==> src/rtl/io_pkg.sv <==
// io_pkg: shared defaults and key status word layout for the board input controller.
package io_pkg;
   localparam int DEF_DEBOUNCE_CYCLES = 2000000;
   localparam int DEF_SW_W = 16;
   localparam int DEF_KEY_W = 5;
   localparam int PEND_LSB = 0;
   localparam int LEVEL_LSB = 8;

   function automatic logic [31:0] key_word(input logic [7:0] pend, input logic [7:0] lvl);
      key_word = '0;
      key_word[PEND_LSB+:8] = pend;
      key_word[LEVEL_LSB+:8] = lvl;
   endfunction
endpackage

==> src/rtl/io_debounce.sv <==
// io_debounce: 2-flop synchroniser plus debounce counter for one asynchronous input bit.
module io_debounce
   import io_pkg::*;
#(
   parameter int DEBOUNCE_CYCLES = DEF_DEBOUNCE_CYCLES
) (
   input  logic clk,
   input  logic rstn,
   input  logic raw,
   output logic stable
);
   localparam int CW = $clog2(DEBOUNCE_CYCLES);

   logic s1, s2;
   logic [CW-1:0] cnt;

   // cnt never passes DEBOUNCE_CYCLES-1: it clears on agreement or on commit
   always_ff @(posedge clk or negedge rstn)
      if (!rstn) {s1, s2, stable, cnt} <= '0;
      else begin
         s1 <= raw;
         s2 <= s1;
         if (s2 == stable) cnt <= '0;
         else if (cnt == CW'(DEBOUNCE_CYCLES - 1)) begin
            stable <= s2;
            cnt <= '0;
         end
         else cnt <= cnt + CW'(1);
      end
endmodule

==> src/rtl/io_input_con.sv <==
// io_input_con: debounced switch/key inputs, sticky key-press flags and registered MMIO read port.
// Define IO_INPUT_IRQ_EN to build the registered key-event interrupt; otherwise irq is tied 0.
module io_input_con
   import io_pkg::*;
#(
   parameter int DEBOUNCE_CYCLES = DEF_DEBOUNCE_CYCLES,
   parameter int SW_W = DEF_SW_W,
   parameter int KEY_W = DEF_KEY_W
) (
   input  logic              clk,
   input  logic              rstn,
   input  logic [SW_W-1:0]   switch_in,
   input  logic [KEY_W-1:0]  key_in,
   input  logic              SwitchCtrl,
   input  logic              KeyCtrl,
   input  logic              read_en,
   output logic [31:0]       read_data,
   output logic              irq
);
   logic [SW_W+KEY_W-1:0] raw, stable_all;
   logic [SW_W-1:0] sw_stable;
   logic [KEY_W-1:0] key_stable, key_prev, pending, pending_nx, rise;
   logic key_rd;
   logic [31:0] rd_nx;

   assign raw = {key_in, switch_in};
   assign sw_stable = stable_all[SW_W-1:0];
   assign key_stable = stable_all[SW_W+:KEY_W];

   for (genvar i = 0; i < SW_W + KEY_W; i++) begin : g_db
      io_debounce #(.DEBOUNCE_CYCLES(DEBOUNCE_CYCLES)) u_db (
         .clk    (clk),
         .rstn   (rstn),
         .raw    (raw[i]),
         .stable (stable_all[i])
      );
   end

   // a new rise wins over a same-cycle clearing read so the event is kept
   always_comb begin
      rise = key_stable & ~key_prev;
      key_rd = read_en & KeyCtrl & ~SwitchCtrl;
      pending_nx = (key_rd ? '0 : pending) | rise;
      rd_nx = !read_en ? read_data :
              SwitchCtrl ? 32'(sw_stable) :
              KeyCtrl ? key_word(8'(pending), 8'(key_stable)) : '0;
   end

   always_ff @(posedge clk or negedge rstn)
      if (!rstn) begin
         key_prev <= '0;
         pending <= '0;
         read_data <= '0;
      end
      else begin
         key_prev <= key_stable;
         pending <= pending_nx;
         read_data <= rd_nx;
      end

`ifdef IO_INPUT_IRQ_EN
   always_ff @(posedge clk or negedge rstn)
      if (!rstn) irq <= 1'b0;
      else irq <= |pending;
`else
   assign irq = 1'b0;
`endif
endmodule

==> config.mk <==
export PLATFORM = ihp-sg13g2
export DESIGN_NAME = io_input_con
export DESIGN_NICKNAME = d
export VERILOG_FILES = /design/src/rtl/io_pkg.sv /design/src/rtl/io_debounce.sv /design/src/rtl/io_input_con.sv
export SDC_FILE = /design/constraint.sdc
export NUM_CORES = 1
export LEC_CHECK = 0
export ABC_AREA = 0
export BUFFER_PORTS_ARGS = -buffer_cell sg13g2_buf_2
export CAP_MARGIN = 10
export CORE_MARGIN = 25
export CORE_UTILIZATION = 37
export DETAILED_ROUTE_END_ITERATION = 16
export GPL_TIMING_DRIVEN = 0
export PLACE_DENSITY = 0.52
export SLEW_MARGIN = 20
export SYNTH_ARGS = -nofsm -noshare
export SYNTH_HDL_FRONTEND = slang
export SYNTH_SLANG_ARGS = --single-unit
==> constraint.sdc <==
create_clock -name clk -period 1.1 [get_ports clk]
set_clock_uncertainty 0.05 [all_clocks]
set_input_delay 0.22 -clock clk [delete_from_list [all_inputs] [get_ports clk]]
set_output_delay 0.22 -clock clk [all_outputs]
set_load 0.05 [all_outputs]
==> impl_metrics.toml, run 1 <==
[sta]
fin_hold_ws_ps = 106
rsz0062_at_grt = "true"
max_slew_margin = 0.883
tightest_slew_ps = 293
hold_viol = 0
slew_viol_final = 0
fmaxAchievable_mhz = 779
post-route-min-period_ps = 1280
setup_viol = 141
fanout_violations = 1
fin_ws_ps = -183
fin_crit_sh = 1.17

[detailed_routing]
postRouteAntennaNets = 0
drt-initial-drc-count = 1130
drc = 0
wl_per_cell_um = 25.5
vias = 23200
via_per_inst = 6.24
postRouteWirelength_mm = 95.1
dr.pass1.iters = 4

[finish]
fill_cells = 8274
layout_common_cells = "buf_1, dfrbpq_1, nor2_1"
areaGrowthSynthToFinish_pct = 21.1
num-nets-final = 3739
finalInstanceArea_um2 = 64100
multi_input_area_um2 = 21800
drive_above_1_share = 0.244
regArea_um2 = 26300
final_common_cell = "buf_1"
diodes = 0
postLayoutCoreUtil = 0.454

[synth]
synth_area_leader_cell = "dfrbpq_1"
synth_cell_type_count = 31
seq_area_frac_synth = 0.491
synthTopCellsByArea = "dfrbpq_1, nor2_1, xnor2_1, buf_2, nand4_1"
synthCells = 3100
synth-seq-cells = 530
syn_area_um2 = 52900
synth.top_cell.area_share = 0.491
avgSynthCellArea_um2 = 17.1
yosys_warnings = 1

[power_and_ir_drop]
power.density_nw_per_um2 = 730
intPower_mw = 39.8
seq_power_share = 0.567
p_sw_frac = 0.150
p_comb_frac = 0.026
vdd.ir_drop.worst_mv = 17.4
p_switching_mw = 7.02
p_clk_frac = 0.407
total_power_mw = 46.8
p_leak_nw = 5240

[worst_setup_path]
critPathLaunchType = "flop"
worst_path_max_delay_cell = "dfrbpq_1"
crit_type = "flop to flop"
crit_family = "simple AND/OR/NAND/NOR gates"
critPathMaxStageDelay_ps = 190
cp.arrival_ps = 1430
cp_data_required_time_ps = 1240
endpoint_kind = "flop"
crit_path_max_fanout = 5
crit_chain = "buf_8 -> nand4_1 -> buf_4 -> or3_1 -> buf_8 -> buf_16 -> or3_1 -> a221oi_1"
critPathBufInv = 4

[place]
gp_congestion = 0.470
dp_hpwl_mm = 63.7
portBuffers = 38
place_area_um2 = 54800

[global_routing]
grt_pass1_vias = 23300
grt_max_degree = 17
grt_pass1_wl_mm = 149
grt_antenna_before_repair = 1
grt_util_all_layers = 0.0648
globalRouteOverflowTotal = 0

[floorplanning]
core_area_um2 = 141000
die_area_um2 = 183000
rows = 99
num_io_pins = 59
die_h_um = 428
die-width_um = 428
tap_cells = 0
initial_core_util = 0.375

[cts]
cts_sinks = 530
insertion_delay_ps = 340
clockBufferDepth = 3
cts_buffers = 84
clkTransAtPathRegs_ps = 20
htreeDepth = 4
clock-root-buffer = "buf_16"
cts_tree = "built"

[status]
outcome = "complete, but fails checks"
violations = "max-fanout violations, negative setup slack"

[flow_run]
drv_cap = 0

[min_path]
hp-class = "input pin to flop"
-- power by group through the flow --
| stage | Clock (mW) | Sequential [mW] | Combinational (mW) |
|---|---|---|---|
| after floorplan | 0 | 26.7 | 0.618 |
| after global placement | 0 | 27.2 | 1.07 |
| after detailed placement | 0 | 26.7 | 1.24 |
| after CTS | 19.4 | 26.5 | 1.22 |
| after global routing | 20.1 | 26.6 | 1.36 |
| final | 19.0 | 26.5 | 1.22 |
-- worst register-to-register path: stages, from the launching register on --
cell	delay, ps
dfrbpq_1	190
buf_8	80
nand4_1	100
buf_4	100
or3_1	180
buf_8	100
buf_16	70
or3_1	140
a221oi_1	130
-- cells in the mapped netlist, drive strengths merged --
master    n
a21o     14
a21oi    83
a221oi   98
a22oi    15
and2     65
and3     76
and4     40
buf     504
dfrbpq  530
inv     106
mux2     21
nand2   110
nand3   193
nand3b   17
nand4   174
nor2    341
nor2b    49
nor3     74
nor4     48
o21ai   150
or3     106
or4      15
tielo     1
xnor2   156
xor2    114
-- stage by stage --
stage / worst slack [ps] / instances / setup TNS (ps)
floorplan: -67.5 / 3116 / -586
global placement: -6230 / 3154 / -3162860
detailed placement: -990 / 3315 / -277380
CTS: -207 / 3584 / -6880
global route: -288 / 3725 / -22170
finish: -183 / 3725 / -7490
-- kinds of logic (layout without fill, tap and decap cells) --
kind of cell | after synthesis | in the layout | synth area share
AOI/OAI and AO/OA | 360 | 360 | 0.0733
xor gates and xnor gates | 270 | 270 | 0.0741
buffers and inverters | 610 | 1219 | 0.114
DFF | 530 | 530 | 0.491
muxes | 21 | 21 | 0.00720
other | 1 | 17 | 0.000137
and+or+nand+nor | 1308 | 1308 | 0.240
-- area by class of cell --
type | instances | area share
Buffer | 284 | 0.0544
Clock buffer | 98 | 0.0694
Inverter | 106 | 0.00901
Multi-Input combinational cell | 1959 | 0.340
Sequential cell | 530 | 0.410
Tie cell | 17 | 0.00193
Timing Repair Buffer | 731 | 0.115
-- per-layer routing --
| metal | routed length (um) | track usage |
|---|---|---|
| Metal5 | 11 | 0 |
| Metal2 | 52200 | 0.162 |
| Metal3 | 40400 | 0.102 |
| Metal4 | 2380 | 0.000749 |
-- flip-flops by register name, summed over array words and instances (netlist names) --
name and flops:
g_db.u_db.s1 21, g_db.u_db.stable 21, key_prev 5, pending 5, g_db.u_db.cnt 441, g_db.u_db.s2 21, read_data 16
-- what timing repair did --
item,in CTS,in global routing
resized for setup,354,329
hold endpoints to repair,21,0
setup buffers,285,238
endpoints found under the setup margin,616,464
hold buffers,21,0
pin swaps,278,352
-- final timing paths --
kind                                          to            startpoint  cells past startpoint  slack [ps]
setup reg to reg           g_db[11].u_db.cnt[19]  g_db[11].u_db.cnt[1]                      8        -180
hold reg to reg                 g_db[11].u_db.s2      g_db[11].u_db.s1                      0         140
hold / removal                     read_data[15]               read_en                      3         110
max in group asynchronous    g_db[4].u_db.cnt[3]                  rstn                      5          60
setup / recovery           g_db[11].u_db.cnt[19]  g_db[11].u_db.cnt[1]                      8        -180
min in group asynchronous    g_db[3].u_db.cnt[8]                  rstn                      3         350
Power figures use the tool's default switching activity.
==> inputs of run 2 (changes only) <==
- BUFFER_PORTS_ARGS: -buffer_cell sg13g2_buf_2 -> -buffer_cell sg13g2_buf_1
- CAP_MARGIN: 10 -> 20
- SETUP_SLACK_MARGIN: unset -> 0.2
==> run 2 against run 1 <==
Compared with the run above: the flow still finishes with violations (max-fanout violations, negative setup slack); core utilization rose by 3.1 points; wire length rose by 2.1%; clock power barely moved; worst setup slack got worse by 110 ps; highest routed layer unchanged.
==> impl_metrics.toml, run 2 (same netlist as run 1, synthesis figures left out) <==
[status]
outcome = "complete, but fails checks"
violations = "max-fanout violations, negative setup slack"

[place]
post-place-ws_ps = -1150
portBuffers = 38
gp_congestion = 0.473
dp_hpwl_mm = 65.3

[detailed_routing]
via_per_inst = 6.09
drt-initial-drc-count = 954
drc = 0
vias = 23500
postRouteWirelength_mm = 97.0
wl_per_cell_um = 25.1
postRouteAntennaNets = 0
dr.pass1.iters = 4

[cts]
cts_buffers = 84
clkTransAtPathRegs_ps = 20
cts_sinks = 530
cts_tree = "built"
htreeDepth = 4
clock-root-buffer = "buf_16"
clockBufferDepth = 3
insertion_delay_ps = 340

[finish]
layout_common_cells = "buf_1, dfrbpq_1, nor2_1"
largest_reg_flops = 441
postLayoutCoreUtil = 0.485
fill_cells = 7925
regArea_um2 = 26100
multi_input_area_um2 = 21900
areaGrowthSynthToFinish_pct = 29.5
num-nets-final = 3872
top_register = "g_db.u_db.cnt"
diodes = 0
final_common_cell = "buf_1"
drive_above_1_share = 0.262

[sta]
fin_crit_sh = 1.27
fmaxAchievable_mhz = 716
slew_viol_final = 0
post-route-min-period_ps = 1400
rsz0062_at_grt = "true"
fanout_violations = 1
fin_hold_ws_ps = 133
setup_viol = 277
fin_ws_ps = -297
max_slew_margin = 0.854
hold_viol = 0
tightest_slew_ps = 367

[worst_setup_path]
crit_path_max_fanout = 6
crit_chain = "buf_8 -> and4_1 -> buf_8 -> buf_16 -> buf_1 -> buf_16 -> buf_16 -> nand2_2 -> nor4_2 -> mux2_1"
r2r_start = "g_db[14].u_db.cnt[0]"
crit_family = "buffers and inverters"
critPathLaunchType = "flop"
cpMostUsedCell = "buf_16"
rrSetupSlack_ps = -300
critPathBufInv = 6
endpoint_kind = "flop"
cp_data_required_time_ps = 1270
cp.arrival_ps = 1570
critPathMaxStageDelay_ps = 200
r2r-end = "g_db[14].u_db.stable"
crit_type = "flop to flop"
worst_path_max_delay_cell = "mux2_1"
reg2reg_depth = 10

[global_routing]
grt_pass1_vias = 24000
grt_max_degree = 17
globalRouteOverflowTotal = 0
grt_antenna_before_repair = 1
grt_pass1_wl_mm = 152
grt_util_all_layers = 0.0663

[min_path]
hp-class = "input pin to flop"
holdPathStages = 4
worstHoldStart = "SwitchCtrl"
holdPathEnd = "read_data[8]"

[floorplanning]
core_area_um2 = 141000
tap_cells = 0
rows = 99
initial_core_util = 0.375
die_h_um = 428
die_area_um2 = 183000
die-width_um = 428
num_io_pins = 59

[flow_run]
drv_cap = 0

[power_and_ir_drop]
vdd.ir_drop.worst_mv = 18.3
p_leak_nw = 5110
power.density_nw_per_um2 = 689
-- run 2: changes by cell type in the layout (fill, tap and decap cells not counted), sizes merged --
cell,delta
buf,+133
-- run 2: timing repair --
action,4_1_cts,5_1_grt
endpoints found under the hold margin,21,0
pin swaps,240,233
cloned,0,0
endpoints found under the setup margin,969,645
hold buffers,21,0
setup buffers,287,133
resized for setup,454,288
-- run 2: area by class of cell --
class | instances | share of cell area
sequential | 530 | 0.381
multi-input combinational | 1959 | 0.319
timing repair buffer | 644 | 0.127
buffer | 504 | 0.0981
clock buffer | 98 | 0.0649
inverter | 106 | 0.00842
tie | 17 | 0.00180
-- run 2: where the power goes --
part,switching [mW],internal (mW)
clock network,6.15,12.9
logic,0.886,0.718
registers,0.112,26.4
total,7.15,40.0
-- run 2: how the worst max path moves through the flow --
stage | startpoint | end | depth (start not counted)
floorplan | g_db[14].u_db.cnt[0] | g_db[14].u_db.cnt[19] | 8
global placement | rstn | g_db[6].u_db.cnt[14] | 1
detailed placement | rstn | g_db[19].u_db.stable | 8
CTS | g_db[14].u_db.cnt[0] | g_db[14].u_db.cnt[17] | 10
global route | g_db[14].u_db.cnt[0] | g_db[14].u_db.cnt[13] | 11
finish | g_db[14].u_db.cnt[0] | g_db[14].u_db.stable | 10
-- run 2: layer usage --
metal / GRT usage / up-vias / wire [um]
Metal1: - / 12500 / -
Metal4: 0.0000681 / 2 / 1810
Metal2: 0.163 / 10700 / 53500
Metal5: 0 / - / 7
Metal3: 0.107 / 356 / 41700
-- run 2: worst min-delay path: cells and delay by family --
| family | cells | cell delay [ps] |
|---|---|---|
| AOI/OAI and AO/OA | 2 | 120 |
| buffers and inverters | 1 | 90 |
| and+or+nand+nor | 1 | 50 |
-- run 2: through the flow --
step	power, mW	TNS [ps]	cell area [um2]	cells
final	47.2	-25570	68500	3858
after global routing	48.4	-46940	68500	3858
after detailed placement	27.9	-356050	55300	3319
after floorplan	27.3	-673	53800	3116
after CTS	47.4	-21890	65400	3725
after global placement	28.5	-6480770	54100	3154
==> inputs of run 3 (changes only) <==
- PLACE_DENSITY: 0.52 -> 0.5
- clock period: 1.1 -> 1.8 ns (I/O delays scaled with it)
==> run 3 against run 2 <==
Compared with the run above: cell area fell by 14%; the flow finishes with violations (max-fanout violations); count of clock-buffer cells in the layout did not move; non-clock buffer count fell by 426; sequential share of layout area rose by 5.7 points; die area did not move.
==> impl_metrics.toml, run 3 (same netlist as run 1, synthesis figures left out) <==
[status]
outcome = "complete, but fails checks"
violations = "max-fanout violations"

[worst_setup_path]
crit_path_max_fanout = 8
critPathLaunchType = "flop"
cp_data_required_time_ps = 1950
crit_type = "flop to flop"
endpoint_kind = "flop"
cp.arrival_ps = 1660

[floorplanning]
die_area_um2 = 183000
die-width_um = 428
num_io_pins = 59
tap_cells = 0
rows = 99
core_area_um2 = 141000
initial_core_util = 0.375
die_h_um = 428

[global_routing]
grt_pass1_wl_mm = 144
grt_max_degree = 17
grt_util_all_layers = 0.0626
globalRouteOverflowTotal = 0
grt_pass1_vias = 22900
grt_antenna_before_repair = 0

[cts]
insertion_delay_ps = 340
clkTransAtPathRegs_ps = 20
cts_tree = "built"
htreeDepth = 4
cts_buffers = 84
cts_sinks = 530
post-cts-setup-buffers = 0
clock-root-buffer = "buf_16"
clockBufferDepth = 3

[finish]
drive_above_1_share = 0.140
areaGrowthSynthToFinish_pct = 12.0
fill_cells = 8489
final_common_cell = "dfrbpq_1"
fin_cells = 3432
diodes = 0
top_register = "g_db.u_db.cnt"
largest_reg_flops = 441
num-nets-final = 3446
layout_common_cells = "dfrbpq_1, buf_1, nor2_1"

[detailed_routing]
wl_metal2_mm = 47.0
dr.pass1.iters = 4
vias = 21900
drt-initial-drc-count = 891
via_per_inst = 6.37
postRouteAntennaNets = 0
wl_metal3_mm = 40.2
drc = 0
wl_per_cell_um = 25.7
wl_metal4_mm = 1.09
postRouteWirelength_mm = 88.3

[sta]
hold_viol = 0
fin_crit_sh = 0.838
rsz0062_at_grt = "true"
tightest_slew_ps = 367
slew_viol_final = 0
post-route-min-period_ps = 1510
fanout_violations = 1
fin_ws_ps = 291
fmaxAchievable_mhz = 663
max_slew_margin = 0.854
setup_viol = 0

[flow_run]
drv_cap = 0

[power_and_ir_drop]
p_leak_nw = 5470
power.density_nw_per_um2 = 482
vdd.ir_drop.worst_mv = 15.7
total_power_mw = 28.6

[place]
dp_hpwl_mm = 65.0
post-place-ws_ps = -391
gp_congestion = 0.473
place_inst = 3316
portBuffers = 38

[min_path]
hp-class = "input pin to flop"
==> run 3: cell types whose count changed in the layout (fill, tap and decap cells not counted), sizes merged <==
cell,previous run,this run
dlygate4sd3,21,18
buf,1225,802
==> run 3: through the flow <==
step | utilization | TNS (ps) | hold slack (ps) | instance area, um2
2_1_floorplan | - | 0 | 134 | 53000
6_report | 0.419 | 0 | 74.9 | 59200
5_1_grt | 0.419 | 0 | 3.67 | 59200
3_5_place_dp | 0.386 | -44690 | 134 | 54500
3_3_place_gp | 0.377 | -6237930 | 135 | 53300
4_1_cts | 0.419 | 0 | 0.946 | 59200
==> run 3: what timing repair did <==
action                                  CTS  global route
hold buffers                             17             1
gates resized for setup                   3            13
endpoints found under the setup margin  101            55
pin swaps                                 0             2
hold endpoints to repair                 17             1
==> run 3: layout make-up <==
class                           count  area [um2]  share of cell area
Tie cell                           17         123             0.00208
Multi-Input combinational cell   1959       20900               0.352
Clock buffer                       98        4450              0.0751
Inverter                          106         577             0.00974
Sequential cell                   530       26000               0.438
Buffer                            504        5470              0.0923
Timing Repair Buffer              218        1780              0.0300
==> run 3: worst paths after layout <==
kind | end | slack, ps | depth (start not counted) | from
worst max-delay path | g_db[12].u_db.cnt[18] | 290 | 10 | g_db[12].u_db.cnt[0]
worst min-delay path | g_db[1].u_db.s1 | 70 | 1 | switch_in[1]
worst max register to register | g_db[12].u_db.cnt[18] | 290 | 10 | g_db[12].u_db.cnt[0]
worst min register to register | g_db[4].u_db.s2 | 140 | 0 | g_db[4].u_db.s1
max in group asynchronous | g_db[7].u_db.cnt[15] | 380 | 6 | rstn
min in group asynchronous | g_db[5].u_db.s1 | 560 | 3 | rstn
==> run 3: report_power, final <==
group | switching [mW] | internal (mW)
logic | 0.493 | 0.266
registers | 0.0571 | 16.1
clock network | 3.73 | 7.89
total | 4.28 | 24.3
==> run 3: per-layer routing <==
| layer | GRT usage | vias up | share of wire |
|---|---|---|---|
| Metal5 | 0 | - | 0.00066 |
| Metal2 | 0.151 | 10000 | 0.53 |
| Metal3 | 0.104 | 265 | 0.46 |
| Metal4 | 0 | 4 | 0.012 |
| Metal1 | - | 11600 | - |
==> run 3: worst max-delay path: stages (launching register included) <==
cell and delay [ps]:
dfrbpq_1 170, buf_2 100, and4_1 160, buf_8 80, buf_2 110, nand3_1 90
buf_4 100, buf_8 70, buf_1 140, or3_1 170, a221oi_1 130
